$ cat src/rtl/mul_seq_16_pkg.sv
// Shared definitions for the sequential 16x16 multiplier: FSM encoding and iteration count.
package mul_seq_16_pkg;

  typedef enum logic [1:0] {
    ST_IDLE = 2'b00,
    ST_RUN  = 2'b01,
    ST_DONE = 2'b10
  } state_t;

  localparam int CNT_W = 5;
  localparam logic [CNT_W-1:0] ITER_COUNT = 5'd16;
  localparam logic [CNT_W-1:0] CNT_LAST   = 5'd1;

endpackage

$ cat src/rtl/mul_seq_16_add_17.sv
// Combinational add step of the shift-add multiplier: two operands in, carry-extended sum out.
module add_17 #(
  parameter int WIDTH = 16
) (
  input  logic [WIDTH-1:0] a,
  input  logic [WIDTH-1:0] b,
  output logic [WIDTH:0]   sum
);

  assign sum = {1'b0, a} + {1'b0, b};

endmodule

$ cat src/rtl/mul_seq_16.sv
// Sequential unsigned multiplier: one shift-add step per cycle, fixed 17-cycle latency.
module mul_seq_16
  import mul_seq_16_pkg::*;
#(
  parameter int WIDTH = 16
) (
  input  logic             clk,
  input  logic             rst,
  input  logic             start,
  input  logic [WIDTH-1:0] a,
  input  logic [WIDTH-1:0] b,
  output logic             busy,
  output logic             done,
  output logic [WIDTH-1:0] result_lo,
  output logic [WIDTH-1:0] result_hi
);

  state_t           state_q, state_d;
  logic [CNT_W-1:0] cnt_q, cnt_d;
  logic [WIDTH-1:0] mcand_q, mcand_d;
  logic [WIDTH-1:0] acc_hi_q, acc_hi_d;
  logic [WIDTH-1:0] acc_lo_q, acc_lo_d;
  logic [WIDTH-1:0] res_hi_q, res_hi_d;
  logic [WIDTH-1:0] res_lo_q, res_lo_d;
  logic             busy_q, busy_d;
  logic             done_q, done_d;

  logic [WIDTH:0]   sum;
  logic [WIDTH:0]   step_hi;
  logic [WIDTH-1:0] next_hi;
  logic [WIDTH-1:0] next_lo;

  add_17 #(.WIDTH(WIDTH)) u_add (
    .a   (acc_hi_q),
    .b   (mcand_q),
    .sum (sum)
  );

  // acc_lo starts as the multiplier and is consumed from the LSB as product bits shift in.
  assign step_hi = acc_lo_q[0] ? sum : {1'b0, acc_hi_q};
  assign next_hi = step_hi[WIDTH:1];
  assign next_lo = {step_hi[0], acc_lo_q[WIDTH-1:1]};

  always_comb begin
    state_d  = state_q;
    cnt_d    = cnt_q;
    mcand_d  = mcand_q;
    acc_hi_d = acc_hi_q;
    acc_lo_d = acc_lo_q;
    res_hi_d = res_hi_q;
    res_lo_d = res_lo_q;
    case (state_q)
      ST_IDLE, ST_DONE: begin
        if (start) begin
          mcand_d  = a;
          acc_hi_d = '0;
          acc_lo_d = b;
          cnt_d    = ITER_COUNT;
          state_d  = ST_RUN;
        end else begin
          state_d = ST_IDLE;
        end
      end
      ST_RUN: begin
        acc_hi_d = next_hi;
        acc_lo_d = next_lo;
        cnt_d    = cnt_q - 1'b1;
        if (cnt_q == CNT_LAST) begin
          res_hi_d = next_hi;
          res_lo_d = next_lo;
          state_d  = ST_DONE;
        end
      end
      default: state_d = ST_IDLE;
    endcase
    busy_d = (state_d == ST_RUN);
    done_d = (state_d == ST_DONE);
  end

  always_ff @(posedge clk or posedge rst) begin
    if (rst) begin
      state_q  <= ST_IDLE;
      cnt_q    <= '0;
      mcand_q  <= '0;
      acc_hi_q <= '0;
      acc_lo_q <= '0;
      res_hi_q <= '0;
      res_lo_q <= '0;
      busy_q   <= 1'b0;
      done_q   <= 1'b0;
    end else begin
      state_q  <= state_d;
      cnt_q    <= cnt_d;
      mcand_q  <= mcand_d;
      acc_hi_q <= acc_hi_d;
      acc_lo_q <= acc_lo_d;
      res_hi_q <= res_hi_d;
      res_lo_q <= res_lo_d;
      busy_q   <= busy_d;
      done_q   <= done_d;
    end
  end

  assign busy      = busy_q;
  assign done      = done_q;
  assign result_hi = res_hi_q;
  assign result_lo = res_lo_q;

endmodule

$ cat config.mk
export PLATFORM = ihp-sg13g2
export DESIGN_NAME = mul_seq_16
export DESIGN_NICKNAME = d
export VERILOG_FILES = /design/src/rtl/mul_seq_16_pkg.sv /design/src/rtl/mul_seq_16_add_17.sv /design/src/rtl/mul_seq_16.sv
export SDC_FILE = /design/constraint.sdc
export NUM_CORES = 1
export LEC_CHECK = 0
export ABC_AREA = 1
export BUFFER_PORTS_ARGS = -buffer_cell sg13g2_buf_1
export CAP_MARGIN = 30
export CORE_ASPECT_RATIO = 1.1
export CORE_UTILIZATION = 50
export CTS_CLUSTER_DIAMETER = 150
export DETAILED_ROUTE_END_ITERATION = 7
export PLACE_DENSITY_LB_ADDON = 0.1
export SLEW_MARGIN = 40
export SYNTH_ARGS = -nofsm -noshare
export SYNTH_HDL_FRONTEND = slang
export SYNTH_SLANG_ARGS = --single-unit
export TNS_END_PERCENT = 1
$ cat constraint.sdc
create_clock -name clk -period 4.1 [get_ports clk]
set_input_delay 0.205 -clock clk [delete_from_list [all_inputs] [get_ports clk]]
set_output_delay 0.205 -clock clk [all_outputs]
set_load 0.005 [all_outputs]
==> results of run 1 <==
[metal layers]
| layer | vias to the layer above | GRT usage | share of wire |
|---|---|---|---|
| Metal5 | - | 0 | 0 |
| Metal4 | 0 | 0 | 0.0088 |
| Metal3 | 24 | 0.1178 | 0.45 |
| Metal1 | 1807 | - | - |
| Metal2 | 1453 | 0.1930 | 0.55 |
[metrics by stage]
| step | std cells | setup WS, ns |
|---|---|---|
| after detailed placement | 554 | 2.280 |
| after CTS | 580 | 2.249 |
| after floorplan | 465 | 2.182 |
| final | 580 | 2.270 |
| after global routing | 580 | 2.003 |
| after global placement | 554 | 2.304 |
[power groups by stage]
stage	Combinational [µW]	Sequential [µW]	Clock (µW)
after floorplan	822	1830	0
after global placement	1090	1860	0
after detailed placement	1110	1860	0
after CTS	1120	1860	527
after global routing	1280	1890	560
final	1110	1850	518
[tightest hold or removal path: cells and delay by family]
| kind | cells | cell delay (ns) |
|---|---|---|
| simple gates | 1 | 0.06 |
| buf+inv | 1 | 0.05 |
| compound gates | 1 | 0.03 |
[cells in the final DEF, fill, tap and decap left out]
master,n
sg13g2_a21oi_1,20
sg13g2_nand3b_1,2
sg13g2_a21o_1,1
sg13g2_nor2b_1,6
sg13g2_or2_1,2
sg13g2_buf_8,16
sg13g2_inv_1,57
sg13g2_mux2_1,12
sg13g2_and2_1,2
sg13g2_buf_4,1
sg13g2_nor2_1,26
sg13g2_nand2b_2,1
sg13g2_nor3_1,4
sg13g2_nor2_2,1
sg13g2_and3_1,2
sg13g2_a22oi_1,16
sg13g2_nand3_1,18
sg13g2_xnor2_1,4
sg13g2_buf_1,106
sg13g2_nand2_1,111
sg13g2_o21ai_1,63
sg13g2_dfrbpq_1,87
sg13g2_nand2b_1,7
sg13g2_nand2_2,8
sg13g2_xor2_1,7
[area by class of cell]
type,instances,share of cell area
inverters,48,0.03051
clock buffers,17,0.04577
flip-flops and latches,87,0.4978
clock inverters,9,0.005722
repair buffers,106,0.08985
multi-input cells,313,0.3304
[final timing paths]
| path | depth (start not counted) | endpoint | from |
|---|---|---|---|
| max in group asynchronous | 6 | acc_lo_q[6]$_DFFE_PP0P_ | rst |
| min in group asynchronous | 3 | acc_hi_q[14]$_DFFE_PP0P_ | rst |
| setup reg to reg | 20 | acc_hi_q[15]$_DFFE_PP0P_ | acc_hi_q[0]$_DFFE_PP0P_ |
| hold reg to reg | 2 | result_hi[3]$_DFFE_PP0P_ | result_hi[3]$_DFFE_PP0P_ |
| setup / recovery | 20 | acc_hi_q[15]$_DFFE_PP0P_ | acc_hi_q[0]$_DFFE_PP0P_ |
| hold / removal | 3 | mcand_q[9]$_DFFE_PP0P_ | a[9] |
[cells by family after synthesis]
family                 Yosys count  share of synthesized area
AND/OR/NAND/NOR                190                     0.2022
AO/OA/AOI/OAI                  100                     0.1257
multiplexers                    12                    0.02913
buffers and inverters           65                    0.05146
XOR/XNOR                        11                    0.02136
flip-flops                      87                     0.5702
[registers in the layout (all words and copies together) (netlist names)]
name / flops
result_lo: 16
busy: 1
cnt_q: 5
acc_hi_q: 16
acc_lo_q: 16
done: 1
result_hi: 16
mcand_q: 16
==> results by stage, run 1 <==
Worst setup path:
- The worst setup path is launched from a flop.
- The category of the most critical setup path is reg2reg.
- The peak per-stage delay on the critical path is approximately 0.21 ns.
- The number of buffers and inverters on the critical path is 0.
- The largest individual stage delay along the critical path comes from the cell sg13g2_dfrbpq_1.
- In this run the worst path has a maximum fanout of 3.
- The worst setup path is captured at a flop.
- The cell family contributing the most delay on the critical path is simple AND/OR/NAND/NOR gates.
- The setup slack of the worst register-to-register path is 2.27 ns.
- Counting stages on the worst path, the most repeated cell is sg13g2_nand2_2.
- STA puts the critical path data required time at between 4 and 5 ns.
- The data arrival at the endpoint of the critical path is ~2.0 ns.
- Walking the worst path, the cells encountered are nand2_2 -> o21ai_1 -> nand2_2 -> nand2_2 -> nand2_2 -> nand3_1 -> nand3_1 -> nand2_2 -> nand2_2 -> nand2b_2 -> nand3b_1 -> nand2_1 -> nand3_1 -> nand2_1 -> nand3_1 -> nand2_2 -> nand2_2 -> o21ai_1 -> nand3_1 -> nand2_1.

Power:
- Power spread over the standard cell area amounts to 405.7 mW/mm².
- The share of total power dissipated in sequential elements is 0.532.
- The leakage component of the power is a little over 0.4 µW.
- The switching component of the power is 1016 µW.
- The completed layout was analyzed and its total power is around 3500 µW.
- The share of total power dissipated in the clock network is 0.149.
- The share of total power dissipated in combinational logic is 0.318.
- Of the total power, the share spent switching nets is 0.2925.
- Across the VDD grid, the largest voltage drop is about 0.0044 V.
- The internal power of the cells totals about 2500 µW.

STA:
- The total count of hold-check failures in the final report is 0.
- The worst-margin pin slew is about 0.36 ns.
- The number of slew-limit violations in the final report is 0.
- The max-slew headroom at the worst pin is 0.8556.
- The number of max-fanout violations in the final report is 1.
- The setup-violating endpoint count in the final report is 0.
- The shortest period the worst path allows is around 1.8 ns.
- Hold is met by approximately 0.043 ns.
- Of the available clock period, the critical path in the final layout requires 0.4463.
- Static timing analysis puts the maximum clock frequency at approximately 550 MHz.
- Setup repair after global routing left no endpoint under its margin.
- The post-route setup TNS is 0 ns.
- The worst clock skew on the final layout is between 0.004 and 0.005 ns.

Route:
- The DRC marker count from the first detailed-route iteration is approximately 110.
- For this block, the routed nets add up to 12.90 mm of wire.
- The wire length per cell after detailed routing is 22.24 µm.
- The detailed router placed 3284 vias in this run.
- The count of nets left with antenna violations once routing finished came out at 0.
- After detailed routing, the number of remaining DRC violations is 0.
- The length of routed Metal3 wiring is between 5 and 6 mm.
- The Metal4 wirelength from detailed routing is about 110 µm.
- The Metal2 wire length is 7.032 mm.
- The pre-antenna-repair detailed-routing pass consisted of 4 iterations.
- The mean number of vias per cell is ~5.7.

CTS:
- The clock net in this run drives a total of between 80 and 90 sinks.
- TritonCTS built the clock tree.
- The level count of the clock H-tree is 4.
- After clock tree synthesis, the flow added hold-fix buffers numbering 0.
- The later pin in the worst-skew pair is clocked with a latency of ~0.33 ns.
- The clock passes through at most 2 buffers.
- The clock root buffer is sg13g2_buf_4.
- The number of buffers created by CTS is 17.
- The number of setup buffers added after CTS is 0.
- After clock tree synthesis, the clock-pin slew on the worst setup and hold paths is approximately 0.04 ns.
- Once the clock tree was built, the resizer swapped 0 gates to a different size.

Floorplan:
- The overall die area is ~0.025 mm².
- The floorplan step set the die height to between 150 and 200 µm.
- The floorplan has 33 rows.
- The initial utilization of the core area, before any placement, comes to 0.5159.
- The die is about 150 µm wide.
- The well tap count is 0.
- The I/O pin count is 69.
- The area inside the core boundary is ~0.014 mm².

Outcome:
- The flow ran to the end, but the final reports show violations.
- The checks that failed: max-fanout violations.

Yosys:
- Sorting the synthesized cells by area gives the leading types as sg13g2_dfrbpq_1, sg13g2_nand2_1, sg13g2_o21ai_1.
- For this run, the leading register cell type out of synthesis is sg13g2_dfrbpq_1.
- By count the netlist is led by sg13g2_nand2_1, sg13g2_dfrbpq_1, sg13g2_o21ai_1, sg13g2_inv_1, sg13g2_nor2_1.
- The number of unique standard cell types used by synthesis is 23.
- Summed over all instances, the cell type with the most area after synthesis is sg13g2_dfrbpq_1.
- For this run, the number of Yosys warnings is 1.
- After synthesis the netlist holds a flip-flop and latch count of 87.
- Synthesis produced between 400 and 500 cells.
- The area of the mapped netlist is ~0.0075 mm².
- Dividing the synthesized area by the synthesized cell count gives 16.08 µm².
- Among all cell types in the netlist, the one instantiated most often is sg13g2_nand2_1.
- The post-synthesis net count is 500.
- The share of the yosys chip area belonging to registers is 0.5702.
- Of the post-synthesis cell area, the dominant cell type holds 0.5702.

Layout:
- The share of post-route cells with drive strength above 1 is 0.04655.
- The number of antenna cells inserted is 0.
- The finished cells cover around 0.0086 mm².
- After filler insertion, the fill cell instance count of the layout stands at between 700 and 800.
- The net count of the finished layout is just over 600.
- The post-route core utilization is 0.5909.
- The total area of multi-input combinational cells is around 0.0028 mm².
- The area of all sequential standard cells is roughly 0.0043 mm².
- The synthesis-to-finish area growth is 14.54%.

Global route:
- The overall fraction of global-route tracks in use is 0.07515.
- The total overflow reported by the global router is 0.
- The first global-routing pass estimated about 21 mm of wire.
- The initial antenna violation count was 0.
- The number of global-route vias before repair was around 3500.
- Entering global routing, the biggest net connects 17 pins.

Place:
- The placed wire-length estimate is around 10 mm.
- The count of buffers from port buffering is between 60 and 70.
- In this run the cell area measured after placement is between 0.008 and 0.009 mm².
- At the end of routability-driven placement, the weighted congestion stood at around 0.51.

Flow run:
- The max-cap check violation count is 0.

Hold path:
- The worst min-delay path class is in2reg.
Note: power is estimated with default switching activity, not from simulation.
==> run 2: changes to the inputs <==
==> constraint.sdc (replaced) <==
create_clock -name clk -period 1.85 [get_ports clk]
set_input_delay 0.0925 -clock clk [delete_from_list [all_inputs] [get_ports clk]]
set_output_delay 0.0925 -clock clk [all_outputs]
set_load 0.005 [all_outputs]
==> results by stage, run 2 (synthesized netlist as in run 1, its figures left out) <==
Outcome:
- Result of the run: finished, violations left (unchanged).
- Violations in the final reports: max-fanout violations (unchanged).

CTS:
- The number of buffers created by CTS is 17 (unchanged).
- The total clock sinks is 87 (unchanged).
- The clock transition time at the flip-flop clock pins of the worst setup and hold paths is 0.04 ns (about the same).
- The largest buffer count on any clock path is 2 (unchanged).
- The clock latency of the later-clocked register in the worst-skew pair is 0.34 ns (was 0.33 ns).
- The clock root buffer is sg13g2_buf_4 (unchanged).
- The clock tree from TritonCTS was built (unchanged).
- The level count of the clock H-tree is 4 (unchanged).

Layout:
- The total area of multi-input combinational cells came to 0.002870 mm² (was 0.002829 mm²).
- The final standard cell area without fillers is 0.009179 mm² (was 0.008562 mm²).
- The share of post-route cells with drive strength above 1 is 0.06958 (was 0.04655).
- The number of fill cells was 734 (was 786).
- The final-stage net count is 646 (was 608).
- The final non-filler cell total is 618 (was 580).
- The post-route core utilization is 0.6335 (was 0.5909).
- The area of all sequential standard cells is 0.004269 mm² (was 0.004262 mm²).
- The number of antenna cells inserted is 0 (unchanged).
- Top library cells by usage in the layout, fill and taps aside: sg13g2_buf_1, sg13g2_nand2_1, sg13g2_dfrbpq_1 (was sg13g2_nand2_1, sg13g2_buf_1, sg13g2_dfrbpq_1).
- The synthesis-to-finish area growth is 22.79% (was 14.54%).
- The leading cell type in the layout, fill and taps excluded is sg13g2_buf_1 (was sg13g2_nand2_1).

Hold path:
- The worst min-delay path class is in2async (was in2reg).

STA:
- The worst clock skew on the final layout is 0.003927 ns (was 0.004806 ns).
- The number of slew-limit violations in the final report is 0 (unchanged).
- The timing-limited maximum frequency is 545.6 MHz (was 546.4 MHz).
- The worst-margin pin slew is 0.3625 ns (was 0.3621 ns).
- The max-slew headroom at the worst pin is 0.8554 (was 0.8556).
- The shortest period the worst path allows is 1.833 ns (was 1.830 ns).
- The total count of hold-check failures in the final report is 0 (unchanged).
- The number of max-fanout violations in the final report was 1 (unchanged).
- The setup-violating endpoint count in the final report was 0 (unchanged).
- The post-route worst setup slack came to 0.01726 ns (was 2.270 ns).
- Unrepaired setup endpoints after global routing: true (was false).
- The period utilization came to 0.9907 (was 0.4463).

Place:
- The worst slack after detailed placement is 0.006997 ns (was 2.280 ns).
- The placed wire-length estimate is 10.46 mm (was 10.11 mm).
- The count of buffers from port buffering is 68 (unchanged).
- The global placer's final weighted congestion is 0.5026 (was 0.5066).
- The number of cells in the design after placement came to 559 (was 554).
- The placement-stage cell area is 0.008159 mm² (was 0.008121 mm²).

Worst setup path:
- The slowest library cell on the worst path is sg13g2_dfrbpq_2 (was sg13g2_dfrbpq_1).
- The instance count on the critical path is 20 (unchanged).
- The setup slack of the worst register-to-register path is 0.02 ns (was 2.27 ns).
- The peak per-stage delay on the critical path is 0.20 ns (was 0.21 ns).
- The element type at the critical path end was a flop (unchanged).
- The cell family contributing the most delay on the critical path is simple AND/OR/NAND/NOR gates (unchanged).
- The logic depth of the worst register-to-register path is 20 (unchanged).
- The cell repeated most along the worst path was sg13g2_nand2_2 (unchanged).
- The number of buffers and inverters on the critical path is 0 (unchanged).
- The startpoint type of the worst setup path is a flop (unchanged).
- Cell Chain, Critical Path: nand2_2 -> o21ai_1 -> nand2_2 -> nand2_2 -> nand2_2 -> nand3_1 -> nand3_1 -> nand2_2 -> nand2_2 -> nand2b_2 -> nand3b_1 -> nand2_2 -> nand3_1 -> nand2_1 -> nand3_1 -> nand2_2 -> nand2_2 -> o21ai_1 -> nand3_1 -> nand2_1 (was nand2_2 -> o21ai_1 -> nand2_2 -> nand2_2 -> nand2_2 -> nand3_1 -> nand3_1 -> nand2_2 -> nand2_2 -> nand2b_2 -> nand3b_1 -> nand2_1 -> nand3_1 -> nand2_1 -> nand3_1 -> nand2_2 -> nand2_2 -> o21ai_1 -> nand3_1 -> nand2_1).
- The category of the most critical setup path is reg2reg (unchanged).
- The launching element of the worst setup path is acc_hi_q[0]$_DFFE_PP0P_ (unchanged).
- The data arrival at the endpoint of the critical path is 2.05 ns (was 2.04 ns).
- The largest fanout on the critical path is 3 (unchanged).
- The startpoint of the worst register-to-register path is acc_hi_q[0]$_DFFE_PP0P_ (unchanged).
- The required arrival time at the worst endpoint was 2.07 ns (was 4.31 ns).

Flow run:
- The max-cap check violation count is 0 (unchanged).

Floorplan:
- The overall die area is 0.02474 mm² (unchanged).
- The starting density of the core came to 0.5159 (unchanged).
- The area inside the core boundary is 0.01449 mm² (unchanged).
- The die height came to 163.2 µm (unchanged).
- The well tap count is 0 (unchanged).
- The number of rows created at floorplan is 33 (unchanged).
- The die span in x is 151.6 µm (unchanged).
- The I/O pin count came to 69 (unchanged).

Route:
- The number of optimization iterations in the first detailed-route pass was 4 (unchanged).
- The Metal4 wirelength from detailed routing is 338 µm (was 113 µm).
- The Metal2 wire length was 7.421 mm (was 7.032 mm).
- The length of routed Metal3 wiring is 6.212 mm (was 5.755 mm).
- The mean number of vias per cell is 5.684 (was 5.662).
- The DRC marker count from the first detailed-route iteration is 242 (was 112).
- The final routed wirelength across all metal layers is 13.97 mm (was 12.90 mm).
- The total DRC errors in the routed layout is 0 (unchanged).
- The total number of vias is 3513 (was 3284).
- The wire length per cell after detailed routing came to 22.61 µm (was 22.24 µm).
- The number of nets with antenna violations after routing was 0 (unchanged).

Global route:
- The initial antenna violation count is 0 (unchanged).
- The wire length of the first global-routing pass is 22.96 mm (was 21.43 mm).
- The total overflow reported by the global router came to 0 (unchanged).
- The maximum number of pins on one net before global-route repair was 17 (unchanged).
- The overall fraction of global-route tracks in use is 0.08054 (was 0.07515).
- The number of global-route vias before repair is 3779 (was 3534).

Power:
- The total power of the final layout is 7877 µW (was 3474 µW).
- The maximum resistive drop on vdd is 0.01155 V (was 0.004353 V).
- The leakage component of the power was 0.3908 µW (was 0.4131 µW).
- The power density over the cells is 858.2 mW/mm² (was 405.7 mW/mm²).
run 2: final cells by class:
type                       instances  share of cell area
clock buffer                      17             0.04270
sequential                        87              0.4651
timing repair buffer             144              0.1457
multi-input combinational        313              0.3127
inverter                          48             0.02846
clock inverter                     9            0.005337
run 2: timing repair:
item	CTS	global route
setup endpoints to repair	0	11
endpoints found under the hold margin	32	0
hold buffers	32	0
setup buffers	0	1
gates resized for setup	0	15
run 2: metal layers:
metal,vias to the layer above,share of wire,GRT usage
Metal4,0,0.024,0.004537
Metal2,1567,0.53,0.2047
Metal5,-,0,0
Metal1,1890,-,-
Metal3,56,0.44,0.1245
run 2: final timing paths:
path | endpoint
max in group asynchronous | acc_lo_q[5]$_DFFE_PP0P_
min in group clk | cnt_q[1]$_DFFE_PP0P_
max | result_hi[15]$_DFFE_PP0P_
min | mcand_q[15]$_DFFE_PP0P_
max reg2reg | result_hi[15]$_DFFE_PP0P_
min reg2reg | result_hi[3]$_DFFE_PP0P_
run 2: where the power goes:
group / internal (µW) / switching (µW)
Clock: 667 / 488
Sequential: 3780 / 340
Combinational: 1090 / 1520
Total: 5530 / 2350
run 2: through the flow:
stage | hold WS (ns) | TNS [ns]
3_5_place_dp | 0.2738 | 0
6_report | 0.08252 | 0
5_1_grt | 0.07968 | -0.8700
2_1_floorplan | 0.2066 | 0
3_3_place_gp | 0.2657 | 0
4_1_cts | 0.07837 | 0
==> run 3: changes to the inputs <==
--- a/config.mk
+++ b/config.mk
@@ -12,6 +12,7 @@
 export CORE_UTILIZATION = 50
 export CTS_CLUSTER_DIAMETER = 150
 export DETAILED_ROUTE_END_ITERATION = 7
+export MAX_ROUTING_LAYER = Metal4
 export PLACE_DENSITY_LB_ADDON = 0.1
 export SLEW_MARGIN = 40
 export SYNTH_ARGS = -nofsm -noshare
==> results by stage, run 3 (synthesized netlist as in run 1, its figures left out) <==
Outcome:
- Violations in the final reports: max-fanout violations (unchanged).
- Result of the run: finished, violations left (unchanged).

Global route:
- The overall fraction of global-route tracks in use is 0.1128 (was 0.08054).
- The maximum number of pins on one net before global-route repair is 17 (unchanged).
- The initial antenna violation count came to 0 (unchanged).
- The Metal4 layer usage reported by global route is 0.004537 (unchanged).
- The most used routing layer is Metal2 (unchanged).
- The Metal3 routing resource usage after global routing was 0.1238 (was 0.1245).
- The number of global-route vias before repair was 3808 (was 3779).
- The total overflow reported by the global router came to 0 (unchanged).
- The wire length of the first global-routing pass is 23.07 mm (was 22.96 mm).
- The Metal2 track demand over resource in global routing was 0.2060 (was 0.2047).

STA:
- The shortest period the worst path allows is 1.826 ns (was 1.833 ns).
- The number of slew-limit violations in the final report came to 0 (unchanged).
- The number of max-fanout violations in the final report was 1 (unchanged).
- The timing-limited maximum frequency is 547.7 MHz (was 545.6 MHz).
- The period utilization is 0.9870 (was 0.9907).
- The setup-violating endpoint count in the final report is 0 (unchanged).
- The total count of hold-check failures in the final report is 0 (unchanged).
- The worst-margin pin slew is 0.3421 ns (was 0.3625 ns).
- The max-slew headroom at the worst pin is 0.8636 (was 0.8554).
- The worst clock skew on the final layout is 0.005433 ns (was 0.003927 ns).
- The final hold slack was 0.08482 ns (was 0.08252 ns).
- Unrepaired setup endpoints after global routing: true (unchanged).

Floorplan:
- The number of rows created at floorplan is 33 (unchanged).
- The overall die area is 0.02474 mm² (unchanged).
- The area inside the core boundary is 0.01449 mm² (unchanged).
- The die height is 163.2 µm (unchanged).
- The die span in x came to 151.6 µm (unchanged).
- The I/O pin count is 69 (unchanged).
- The starting density of the core is 0.5159 (unchanged).
- The well tap count was 0 (unchanged).

CTS:
- The largest buffer count on any clock path is 2 (unchanged).
- The number of buffers created by CTS was 17 (unchanged).
- The clock root buffer is sg13g2_buf_4 (unchanged).
- The clock tree from TritonCTS is built (unchanged).
- The level count of the clock H-tree is 4 (unchanged).
- The total clock sinks is 87 (unchanged).
- The clock transition time at the flip-flop clock pins of the worst setup and hold paths is 0.04 ns (about the same).
- The clock latency of the later-clocked register in the worst-skew pair is 0.34 ns (about the same).

Route:
- The total number of vias came to 3509 (was 3513).
- The number of optimization iterations in the first detailed-route pass was 4 (unchanged).
- The total DRC errors in the routed layout is 0 (unchanged).
- The mean number of vias per cell is 5.678 (was 5.684).
- The number of nets with antenna violations after routing is 0 (unchanged).
- The wire length per cell after detailed routing is 22.49 µm (was 22.61 µm).
- The final routed wirelength across all metal layers came to 13.90 mm (was 13.97 mm).
- The DRC marker count from the first detailed-route iteration is 202 (was 242).

Layout:
- The final-stage net count was 646 (unchanged).
- The synthesis-to-finish area growth is 22.79% (unchanged).
- The leading cell type in the layout, fill and taps excluded was sg13g2_buf_1 (unchanged).
- The share of post-route cells with drive strength above 1 is 0.06958 (unchanged).
- The number of antenna cells inserted is 0 (unchanged).
- The post-route core utilization is 0.6335 (unchanged).
- Top library cells by usage in the layout, fill and taps aside: sg13g2_buf_1, sg13g2_nand2_1, sg13g2_dfrbpq_1 (unchanged).
- The final non-filler cell total came to 618 (unchanged).

Worst setup path:
- The required arrival time at the worst endpoint is 2.07 ns (about the same).
- The logic depth of the worst register-to-register path came to 20 (unchanged).
- The peak per-stage delay on the critical path is 0.20 ns (about the same).
- The setup slack of the worst register-to-register path was 0.02 ns (about the same).
- The startpoint type of the worst setup path is a flop (unchanged).
- The largest fanout on the critical path came to 3 (unchanged).
- The slowest library cell on the worst path was sg13g2_dfrbpq_2 (unchanged).
- The endpoint of the most critical register-to-register path was result_hi[15]$_DFFE_PP0P_ (unchanged).
- The startpoint of the worst register-to-register path is acc_hi_q[0]$_DFFE_PP0P_ (unchanged).
- The cell repeated most along the worst path was sg13g2_nand2_2 (unchanged).
- The element type at the critical path end is a flop (unchanged).
- The category of the most critical setup path is reg2reg (unchanged).
- Cell Chain, Critical Path: nand2_2 -> o21ai_1 -> nand2_2 -> nand2_2 -> nand2_2 -> nand3_1 -> nand3_1 -> nand2_2 -> nand2_2 -> nand2b_2 -> nand3b_1 -> nand2_2 -> nand3_1 -> nand2_1 -> nand3_1 -> nand2_2 -> nand2_2 -> o21ai_1 -> nand3_1 -> nand2_1 (unchanged).
- The data arrival at the endpoint of the critical path is 2.05 ns (about the same).

Place:
- The count of buffers from port buffering is 68 (unchanged).
- The global placer's final weighted congestion is 0.6227 (was 0.5026).
- The number of cells in the design after placement is 559 (unchanged).
- The placed wire-length estimate is 10.46 mm (unchanged).

Flow run:
- The max-cap check violation count is 0 (unchanged).

Power:
- The maximum resistive drop on vdd is 0.01155 V (about the same).
- The power density over the cells came to 857.9 mW/mm² (was 858.2 mW/mm²).
- The leakage component of the power is 0.3908 µW (unchanged).

Hold path:
- The worst min-delay path class is in2async (unchanged).
run 3: cell counts in the layout (fill, tap and decap cells not counted):
No cell type changed its count.
run 3: metal layers:
metal | vias up | routed length (µm)
Metal1 | 1895 | -
Metal2 | 1552 | 7376
Metal5 | - | 0
Metal4 | 0 | 349
Metal3 | 62 | 6172
run 3: cell type report:
cell class                      instances  area, µm²
Fill cell                             734       5311
Sequential cell                        87       4269
Multi-Input combinational cell        313       2870
Timing Repair Buffer                  144       1337
Clock buffer                           17      391.9
Inverter                               48      261.3
Clock inverter                          9      48.99
run 3: worst max path at each step:
stage	start	slack, ns	endpoint
3_5_place_dp	acc_hi_q[0]$_DFFE_PP0P_	0.007	result_hi[15]$_DFFE_PP0P_
5_1_grt	acc_hi_q[0]$_DFFE_PP0P_	-0.18	acc_hi_q[15]$_DFFE_PP0P_
4_1_cts	acc_hi_q[0]$_DFFE_PP0P_	0.002	result_hi[15]$_DFFE_PP0P_
3_3_place_gp	acc_hi_q[0]$_DFFE_PP0P_	0.06	result_hi[15]$_DFFE_PP0P_
2_1_floorplan	rst	0.04	acc_hi_q[0]$_DFFE_PP0P_
6_report	acc_hi_q[0]$_DFFE_PP0P_	0.02	result_hi[15]$_DFFE_PP0P_
run 3: metrics by stage:
step                power [µW]  TNS [ns]  setup WS [ns]  cell area (µm²)
detailed placement        6619         0       0.006997             8159
global route              8434   -0.8669        -0.1769             9179
global placement          6557         0        0.06436             8159
CTS                       7833         0       0.001804             9123
floorplan                 5876         0        0.04489             7475
finish                    7874         0        0.02410             9179
run 3: power breakdown:
group	internal (µW)	total [µW]	switching, µW
logic	1090	2600	1520
clock network	667	1150	487
registers	3780	4120	341
total	5530	7870	2350
run 3: worst max-delay path: cells and delay by family, from the launching register on:
family           cells  cell delay [ns]
AND/OR/NAND/NOR     18             1.23
flip-flops           1             0.20
AO/OA/AOI/OAI        2             0.26
run 3: what timing repair did:
item / in CTS / in global routing
endpoints found under the hold margin: 32 / 0
setup buffers: 0 / 1
resized for setup: 0 / 15
hold buffers: 32 / 0
endpoints found under the setup margin: 0 / 11
